===== src/rtl/fir_output_stage.sv =====
// fir_output_stage: back end of the 41-tap lowpass FIR.
// It re-times the input valid strobe to the FIR output, drops the start-up
// partial sums, decimates by DECIM and queues the kept samples in a FIFO
// with a valid/ready interface to the consumer.
//
// Optional feature: define FIR_OUT_PEAK_EN to add a peak-magnitude tracker
// over the written samples (adds peak_clr input and peak_abs output).
//
// Ports:
//   clk_100MHz  system clock, rising edge
//   reset       synchronous, active-high
//   in_valid    valid strobe presented to the FIR together with x
//   fir_y       FIR output sample, two's complement
//   out_data    FIFO head sample
//   out_valid   out_data is valid
//   out_ready   consumer accepts when out_valid & out_ready
//   fifo_level  current FIFO occupancy
//   overflow    sticky: a kept sample was dropped because the FIFO was full
//   peak_clr    (FIR_OUT_PEAK_EN) clear peak_abs
//   peak_abs    (FIR_OUT_PEAK_EN) largest |sample| written since reset/clear
module fir_output_stage #(
  parameter int unsigned DATA_W      = 17,
  parameter int unsigned FIR_LATENCY = 1,
  parameter int unsigned WARMUP      = 40,
  parameter int unsigned DECIM       = 4,
  parameter int unsigned FIFO_DEPTH  = 8
) (
  input  logic                          clk_100MHz,
  input  logic                          reset,
  input  logic                          in_valid,
  input  logic [DATA_W-1:0]             fir_y,
  output logic [DATA_W-1:0]             out_data,
  output logic                          out_valid,
  input  logic                          out_ready,
  output logic [$clog2(FIFO_DEPTH):0]   fifo_level,
  output logic                          overflow
`ifdef FIR_OUT_PEAK_EN
  ,
  input  logic                          peak_clr,
  output logic [DATA_W-1:0]             peak_abs
`endif
);

  localparam int unsigned PTR_W = $clog2(FIFO_DEPTH);
  localparam int unsigned LVL_W = $clog2(FIFO_DEPTH) + 1;
  localparam int unsigned WU_W  = (WARMUP > 0) ? $clog2(WARMUP + 1) : 1;
  localparam int unsigned DEC_W = (DECIM > 1) ? $clog2(DECIM) : 1;

  logic [FIR_LATENCY-1:0] vld_sr;
  logic                   y_valid;
  logic [WU_W-1:0]        wu_cnt;
  logic                   warm_done;
  logic [DEC_W-1:0]       dec_cnt;
  logic                   keep;

  logic [DATA_W-1:0]      mem [FIFO_DEPTH];
  logic [PTR_W-1:0]       wr_ptr;
  logic [PTR_W-1:0]       rd_ptr;
  logic [PTR_W-1:0]       rd_ptr_nxt;
  logic                   pop;
  logic                   full;
  logic                   push;
  logic                   drop;
  logic [LVL_W-1:0]       remain;
  logic [LVL_W-1:0]       level_nxt;

  // Valid delay chain matching the FIR pipeline latency
  if (FIR_LATENCY == 1) begin : g_lat1
    always_ff @(posedge clk_100MHz) begin
      if (reset) vld_sr <= '0;
      else       vld_sr <= in_valid;
    end
  end else begin : g_latn
    always_ff @(posedge clk_100MHz) begin
      if (reset) vld_sr <= '0;
      else       vld_sr <= {vld_sr[FIR_LATENCY-2:0], in_valid};
    end
  end

  assign y_valid   = vld_sr[FIR_LATENCY-1];
  assign warm_done = (wu_cnt == WU_W'(WARMUP));
  assign keep      = y_valid & warm_done & (dec_cnt == '0);

  // FIFO control; a full FIFO still accepts a push when the head leaves in the same cycle
  assign pop        = out_valid & out_ready;
  assign full       = (fifo_level == LVL_W'(FIFO_DEPTH));
  assign push       = keep & (~full | pop);
  assign drop       = keep & full & ~pop;
  assign rd_ptr_nxt = rd_ptr + PTR_W'(pop);
  assign remain     = fifo_level - LVL_W'(pop);
  assign level_nxt  = remain + LVL_W'(push);

  // Warm-up discard and decimation counters
  always_ff @(posedge clk_100MHz) begin
    if (reset) begin
      wu_cnt  <= '0;
      dec_cnt <= '0;
    end else if (y_valid) begin
      if (!warm_done)                       wu_cnt  <= wu_cnt + WU_W'(1);
      else if (dec_cnt == DEC_W'(DECIM - 1)) dec_cnt <= '0;
      else                                  dec_cnt <= dec_cnt + DEC_W'(1);
    end
  end

  // Sample storage (no reset needed, contents are qualified by the pointers)
  always_ff @(posedge clk_100MHz) begin
    if (push) mem[wr_ptr] <= fir_y;
  end

  // Pointers, level and the registered head; a push into an otherwise empty
  // FIFO loads the head register straight from fir_y
  always_ff @(posedge clk_100MHz) begin
    if (reset) begin
      wr_ptr     <= '0;
      rd_ptr     <= '0;
      fifo_level <= '0;
      out_valid  <= 1'b0;
      out_data   <= '0;
      overflow   <= 1'b0;
    end else begin
      if (push) wr_ptr <= wr_ptr + PTR_W'(1);
      rd_ptr     <= rd_ptr_nxt;
      fifo_level <= level_nxt;
      out_valid  <= (level_nxt != '0);
      if (level_nxt != '0) begin
        out_data <= (remain == '0) ? fir_y : mem[rd_ptr_nxt];
      end
      if (drop) overflow <= 1'b1;
    end
  end

`ifdef FIR_OUT_PEAK_EN
  localparam logic [DATA_W-1:0] MOST_NEG = {1'b1, {(DATA_W-1){1'b0}}};
  localparam logic [DATA_W-1:0] MAX_POS  = {1'b0, {(DATA_W-1){1'b1}}};

  logic [DATA_W-1:0] abs_y;

  // Magnitude of the incoming sample, most negative value saturated
  always_comb begin
    abs_y = fir_y;
    if (fir_y == MOST_NEG)    abs_y = MAX_POS;
    else if (fir_y[DATA_W-1]) abs_y = -fir_y;
  end

  // Peak tracker over written samples; clear wins over an update
  always_ff @(posedge clk_100MHz) begin
    if (reset)                         peak_abs <= '0;
    else if (peak_clr)                 peak_abs <= '0;
    else if (push && abs_y > peak_abs) peak_abs <= abs_y;
  end
`endif

endmodule


===== config.mk =====
export PLATFORM = asap7
export DESIGN_NAME = fir_output_stage
export DESIGN_NICKNAME = d
export VERILOG_FILES = /design/src/rtl/fir_output_stage.sv
export SDC_FILE = /design/constraint.sdc
export NUM_CORES = 1
export LEC_CHECK = 0
export BUFFER_PORTS_ARGS = -buffer_cell BUFx3_ASAP7_75t_R
export CAP_MARGIN = 10
export CORE_MARGIN = 0.5
export CORE_UTILIZATION = 45
export CORNER = BC
export DETAILED_ROUTE_END_ITERATION = 10
export SLEW_MARGIN = 20
export SYNTH_ARGS = -nofsm -noshare
export SYNTH_HDL_FRONTEND = slang
export SYNTH_SLANG_ARGS = --single-unit

===== constraint.sdc =====
# times in ps, capacitances in fF
create_clock -name clk_100MHz -period 695 [get_ports clk_100MHz]
set_clock_uncertainty 15 [all_clocks]
set_input_delay 104.25 -clock clk_100MHz [delete_from_list [all_inputs] [get_ports clk_100MHz]]
set_output_delay 104.25 -clock clk_100MHz [all_outputs]
set_load 3 [all_outputs]

==> results of run 1 <==
==> cell type report <==
class	instances	area, µm²
sequential	174	50.7
multi-input combinational	589	64.9
tap	124	3.62
timing repair buffer	56	6.07
inverter	32	1.44
clock buffer	18	3.81
fill	1425	147
clock inverter	14	2.84
==> power by group <==
| part | switching, mW | total (mW) | leakage [nW] | internal, mW |
|---|---|---|---|---|
| combinational | 0.215 | 0.426 | 46.4 | 0.210 |
| clock | 0.174 | 0.348 | 5.06 | 0.174 |
| sequential | 0.0309 | 0.443 | 26.7 | 0.412 |
| total | 0.420 | 1.22 | 78.1 | 0.796 |
==> synth_stat cells, types with 12 or more instances <==
cell type and count:
AND3x1 23, OR3x1 12, DFFHQNx1 174, INVx1 29
BUFx3 15, BUFx6f 16, OA31x2 17, NAND2x1 148
OA21x2 231, AO21x1 22, BUFx2 52, AOI21x1 20
AOI211x1 68
==> tightest hold or removal path: cells and delay by family (launching register included) <==
| kind | cells | cell delay, ps |
|---|---|---|
| flip-flops | 1 | 38 |
| AO/OA/AOI/OAI | 1 | 11 |
| AND/OR/NAND/NOR | 1 | 7 |
==> worst max path at each step <==
stage                                  start                         to  cells past startpoint  slack, ps
floorplan                          out_ready       mem[7][14]$_DFFE_PP_                     10        373
global placement                   out_ready   out_data[8]$_SDFFE_PP0P_                      7        260
detailed placement                 out_ready   out_data[8]$_SDFFE_PP0P_                      7        255
CTS                                out_ready   out_data[8]$_SDFFE_PP0P_                      7        324
global route        fifo_level[0]$_SDFF_PP0_   out_data[9]$_SDFFE_PP0P_                      6        317
finish                             out_ready  out_data[10]$_SDFFE_PP0P_                      7        325
==> logic make-up (layout without fill, tap and decap cells) <==
family | count (synthesis) | after routing | share of synthesized area
buf+inv | 129 | 120 | 0.0876
compound gates | 366 | 366 | 0.350
flops | 174 | 174 | 0.400
xor+xnor | 9 | 9 | 0.0114
simple gates | 214 | 214 | 0.150
==> per-stage QoR <==
step	setup WS [ps]	power (mW)	utilization	area, µm²
after detailed placement	255	0.881	0.446	125
final	325	1.22	0.476	133
after CTS	324	1.22	0.469	132
after global routing	317	1.25	0.476	133
after floorplan	373	0.842	-	127
after global placement	260	0.878	0.444	125
==> cells in the final DEF, fill, tap and decap left out <==
cell / netlist / routed
AOI211x1: 68 / 68
XNOR2x2: 5 / 5
INVx1: 29 / 29
OA21x2: 231 / 231
INVx5: 0 / 3
OR5x1: 3 / 3
DFFHQNx1: 174 / 174
AND3x2: 1 / 1
INVx2: 3 / 3
AND3x1: 23 / 23
OAI21x1: 6 / 6
XOR2x2: 4 / 4
INVx3: 0 / 2
BUFx10: 0 / 24
INVx6: 0 / 1
CKINVDCx6p67: 0 / 2
AO21x1: 22 / 22
OR4x2: 1 / 1
BUFx4: 0 / 1
AND4x1: 4 / 4
NOR3x1: 1 / 1
OA211x2: 1 / 1
AOI21x1: 20 / 20
BUFx6f: 16 / 4
OA31x2: 17 / 17
NOR2x1: 3 / 3
BUFx3: 15 / 44
AND2x2: 10 / 10
OR3x1: 12 / 12
INVx8: 0 / 2
OR2x2: 3 / 3
BUFx24: 0 / 1
CKINVDCx5p33: 0 / 2
OR4x1: 5 / 5
CKINVDCx8: 0 / 2
AO22x1: 1 / 1
NAND2x1: 148 / 148
==> per-layer routing <==
layer	global-route usage	up-vias
M7	0	-
M6	0	0
M5	0.0213	0
M4	0.0282	57
M3	0.192	233
M2	0.221	4283
M1	-	3033
==> registers in the layout, indices dropped and copies added, names as in the netlist <==
name,cells
mem,136
wr_ptr,3
vld_sr,1
out_valid,1
overflow,1
out_data,17
wu_cnt,6
fifo_level,4
rd_ptr,3
dec_cnt,2
==> impl_metrics.ini, run 1 <==
[critical_path]
endpoint_kind = flip-flop
cp-start-kind = primary input
crit_family = compound AO/OA/AOI/OAI gates
max_stage_delay_ps = 127
reg2reg_slack_ps = 328
path_max_fanout = 35
cp.arrival_ps = 407
worstReg2RegStart = fifo_level[0]$_SDFF_PP0_
reg2reg_to = out_data[10]$_SDFFE_PP0P_
crit_chain = BUFx3 > INVx2 > OR5x1 > NAND2x1 > AO22x1 > AO21x1 > OA31x2
cp_slowest_cell = AO22x1
crit_type = primary input to flip-flop
reg2reg_depth = 6
worst_ep_required_time_ps = 732
critical_path_buf_inv_count = 2

[place]
portBuffers = 43
dp_cells = 965
place_congestion = 0.518
dpl.hpwl_mm = 1.36

[cts]
postCtsResizedCells = 0
cts_setup_buffers = 0
cts_root_buf = BUFx4
cts.sinks = 174
clk_path_buf_depth = 2
htree_levels = 4
clk_pin_slew_ps = 14
cts_hold_repair.buffers = 0
cts_buffers = 17
cts_tree = built
clk_latency_ps = 65

[logic_synthesis]
synth_top_cell_area_share = 0.400
synth_cell_types = 31
yosysWarnings = 1
yosysTopAreaCell = DFFHQNx1
synthTopCellsByArea = DFFHQNx1 (40%), OA21x2 (19%), NAND2x1 (10%), AOI211x1 (9.4%), BUFx2 (3.0%)
ys.flop_type = DFFHQNx1
avgSynthCellArea_um2 = 0.142
synth_async_sr_flop_share = 0
netlist_area_um2 = 127
syn_nets = 913
ys_seq_area_frac = 0.400
netlist_instances = 892
ys_ff_latch = 174

[route]
routed_wl_mm = 2.42
wl_m3_mm = 1.19
vias = 7606
top_layer = M5
route.m4.wl_um = 137
drt-initial-drc-count = 81
avgRoutedWirePerCell_um = 2.40
antenna_left = 0
wl_m2_mm = 1.05
drc = 0
vias_per_cell = 7.55
drt-pass1-iter-count = 4

[sta]
worst_pin_slew_ps = 246
rsz0062_at_grt = false
drv_slew = 0
finalHoldViolCount = 0
whs_ps = 29.7
relSlewSlack = 0.233
fin_crit_sh = 0.532
max_freq_mhz = 2700
setup_violations = 0
fin_crit_ps = 370
fin_tns_setup_ps = 0

[job]
maxCapViolations = 0

[worst_hold_path]
hold_class = flip-flop to flip-flop
hold_start = mem[1][11]$_DFFE_PP_
hold_path_depth = 2
hold_end = mem[1][11]$_DFFE_PP_

[floorplan]
num_rows = 62
start_util = 0.452
fp.dieH_um = 17.8
die_area_um2 = 316
ios = 44
core_um2 = 280
die_x_um = 17.8

[pwr]
powerDensity_mw_per_mm2 = 9120
leakage_nw = 78.1
vdd_drop_max_mv = 4.51

[grt]
grt_pass1_wl_mm = 3.76
grt_usage = 0.0951
grt_overflow_total = 0
grt_max_degree = 59
grt_pass1_vias = 6945

[layout]
syn2layout_area_growth_pct = 5.27
fin_cells = 1007
nets = 891
drive_above_1_share = 0.412
diodes = 0

[status]
status = finished, final reports clean
No activity file was read; power rests on OpenSTA's default activity.
==> run 2: changes to the inputs <==
--- a/config.mk
+++ b/config.mk
@@ -5,12 +5,14 @@
 export SDC_FILE = /design/constraint.sdc
 export NUM_CORES = 1
 export LEC_CHECK = 0
+export ABC_AREA = 1
 export BUFFER_PORTS_ARGS = -buffer_cell BUFx3_ASAP7_75t_R
 export CAP_MARGIN = 10
 export CORE_MARGIN = 0.5
 export CORE_UTILIZATION = 45
 export CORNER = BC
 export DETAILED_ROUTE_END_ITERATION = 10
+export PLACE_DENSITY = 0.66
 export SLEW_MARGIN = 20
 export SYNTH_ARGS = -nofsm -noshare
 export SYNTH_HDL_FRONTEND = slang
==> constraint.sdc (replaced) <==
# times in ps, capacitances in fF
create_clock -name clk_100MHz -period 340 [get_ports clk_100MHz]
set_clock_uncertainty 15 [all_clocks]
set_input_delay 51 -clock clk_100MHz [delete_from_list [all_inputs] [get_ports clk_100MHz]]
set_output_delay 51 -clock clk_100MHz [all_outputs]
set_load 3 [all_outputs]
==> impl_metrics.ini, run 2 <==
[sta]
fin_tns_setup_ps = 0
relSlewSlack = 0.589
rsz0062_at_grt = false
drv_slew = 0
setup_violations = 0
max_freq_mhz = 3450
fin_crit_sh = 0.853
fin_crit_ps = 290
worst_pin_slew_ps = 132
finalHoldViolCount = 0

[layout]
nets = 1069
drive_above_1_share = 0.277
largest_reg_flops = 136
fin_area_um2 = 147
layout_common_cells = NAND2x1 (216), DFFHQNx1 (174), OA21x2 (141)
syn2layout_area_growth_pct = 8.93
layout_commonest_cell = NAND2x1
top_register = mem
fillCellCount = 1488
diodes = 0
reg_top3 = mem (136), out_data (17), wu_cnt (6)

[cts]
cts.sinks = 174
clk_path_buf_depth = 2
clk_pin_slew_ps = 14
htree_levels = 4
cts_root_buf = BUFx4
cts_setup_buffers = 0
clk_latency_ps = 66
cts_buffers = 17
cts_tree = built

[worst_hold_path]
hold_end = out_data[0]$_SDFFE_PP0P_
hold_class = primary input to flip-flop
hold_start = reset
hold_path_depth = 2

[grt]
grt_max_degree = 43
grt_usage = 0.100
grt_pass1_wl_mm = 4.23
grt_pass1_vias = 7757
grt_overflow_total = 0

[route]
wl_m3_mm = 1.23
drt-initial-drc-count = 136
route.m4.wl_um = 200
wl_m2_mm = 1.22
avgRoutedWirePerCell_um = 2.26
drc = 0
drt-pass1-iter-count = 3
vias_per_cell = 7.46
antenna_left = 0
vias = 8850
routed_wl_mm = 2.68

[logic_synthesis]
synth_top_cell_area_share = 0.377
avgSynthCellArea_um2 = 0.131
ys.flop_type = DFFHQNx1
ys_ff_latch = 174
yosys-top-cells-count = NAND2x1 (219), DFFHQNx1 (174), OA21x2 (141)
synth_cell_types = 26
yosysWarnings = 1
synth_most_common_cell = NAND2x1
netlist_area_um2 = 135
yosysTopAreaCell = DFFHQNx1
synthTopCellsByArea = DFFHQNx1 (38%), NAND2x1 (14%), AOI21x1 (11%), OA21x2 (11%), OAI21x1 (8.5%)
ys_seq_area_frac = 0.377
syn_nets = 1047
synth_async_sr_flop_share = 0
netlist_instances = 1026

[critical_path]
crit_chain = INVx1 > NAND2x2 > XOR2x2 > BUFx3 > OAI21x1 > NAND2x1 > NOR2x1 > OAI21x1 > OAI21x1 > AOI21x1
worst_ep_required_time_ps = 375
reg2reg_slack_ps = 50
critical_path_buf_inv_count = 2
crit_family = buffers and inverters
cp-start-kind = flip-flop
reg2reg_depth = 10
path_max_fanout = 12
crit_type = flip-flop to flip-flop
endpoint_kind = flip-flop
cp.arrival_ps = 325
cp_slowest_cell = DFFHQNx1
crit_path_frequent_cell = OAI21x1
max_stage_delay_ps = 56
worstReg2RegStart = rd_ptr[0]$_SDFF_PP0_
reg2reg_to = out_data[4]$_SDFFE_PP0P_

[floorplan]
start_util = 0.460
core_um2 = 293
die_area_um2 = 335
num_rows = 63
ios = 44
die_x_um = 18.3
fp.dieH_um = 18.3

[pwr]
p_comb_frac = 0.427
power_frac_clock = 0.271
vdd_drop_max_mv = 8.44
p_int_mw = 1.68
leakage_nw = 96.3
pwr-share-seq = 0.302
swShare = 0.412
powerDensity_mw_per_mm2 = 19500
switching_power_mw = 1.18

[place]
postPlaceCellArea_um2 = 139
portBuffers = 43
place_congestion = 0.553
dpl.hpwl_mm = 1.67

[job]
maxCapViolations = 0

[status]
status = finished, final reports clean
-- run 2: cell types whose count changed in the layout (fill, tap and decap cells not counted), sizes merged, moves of 5 or more --
cell / delta
OR3: -12
AOI211: -68
NAND2: +77
NOR2: +52
OR4: -5
AO21: -16
INV: +14
BUF: +32
AOI21: +108
NAND3: +24
OA21: -90
OAI21: +92
OA31: -17
-- run 2: metrics by stage --
| stage | instances | power, mW | util | worst slack (ps) | hold WS [ps] |
|---|---|---|---|---|---|
| global placement | 1136 | 2.10 | 0.473 | 42.2 | 31.0 |
| finish | 1187 | 2.86 | 0.501 | 49.9 | 1.67 |
| global route | 1187 | 2.94 | 0.501 | 39.8 | 0.778 |
| detailed placement | 1136 | 2.10 | 0.473 | 42.3 | 31.0 |
| CTS | 1187 | 2.87 | 0.501 | 50.2 | 1.96 |
| floorplan | 1026 | 1.95 | - | 73.5 | 30.0 |
-- run 2: logic make-up (layout without fill, tap and decap cells) --
kind of cell / count (synthesis) / in the layout / share of synthesized area
simple gates: 342 / 342 / 0.243
xor+xnor: 9 / 9 / 0.0107
flops: 174 / 174 / 0.377
compound gates: 373 / 373 / 0.306
buf+inv: 128 / 163 / 0.0631
-- run 2: worst reg2reg max path, stage delays in order, from the launching register on --
cell and delay (ps):
DFFHQNx1 56, INVx1 29, NAND2x2 23, XOR2x2 49
BUFx3 31, OAI21x1 16, NAND2x1 12, NOR2x1 10
OAI21x1 15, OAI21x1 11, AOI21x1 9
-- run 2: power groups by stage --
stage,clock [mW],sequential [mW],combinational (mW)
final,0.774,0.864,1.22
after global routing,0.801,0.866,1.28
after CTS,0.781,0.865,1.22
after detailed placement,0,0.891,1.21
after global placement,0,0.891,1.21
after floorplan,0,0.888,1.06
-- run 2: timing repair --
item / in CTS / in global routing
hold buffers: 19 / 0
resized for setup: 0 / 0
hold endpoints to repair: 137 / 0
-- run 2: how the worst max path moves through the flow --
stage,start,end,slack (ps),cells after the start
2_1_floorplan,out_valid$_SDFF_PP0_,out_valid$_SDFF_PP0_,73,9
3_3_place_gp,out_ready,out_data[9]$_SDFFE_PP0P_,42,12
3_5_place_dp,out_ready,out_data[9]$_SDFFE_PP0P_,42,12
4_1_cts,rd_ptr[0]$_SDFF_PP0_,out_data[4]$_SDFFE_PP0P_,50,11
5_1_grt,rd_ptr[0]$_SDFF_PP0_,out_data[8]$_SDFFE_PP0P_,40,10
6_report,rd_ptr[0]$_SDFF_PP0_,out_data[4]$_SDFFE_PP0P_,50,10
-- run 2: area by class of cell --
type,count,area (µm²),area share
Clock buffer,20,4.68,0.0319
Clock inverter,12,1.97,0.0134
Inverter,45,2.03,0.0138
Multi-Input combinational cell,724,75.6,0.515
Sequential cell,174,50.7,0.346
Tap cell,126,3.67,0.0250
Timing Repair Buffer,86,8.00,0.0546
-- run 2: per-layer routing --
layer	vias up	share of wire	track usage
M1	3438	-	-
M2	4983	0.46	0.265
M3	392	0.46	0.185
M4	37	0.075	0.0242
M5	0	0.012	0.0183
M6	0	0	0
M7	-	0	0
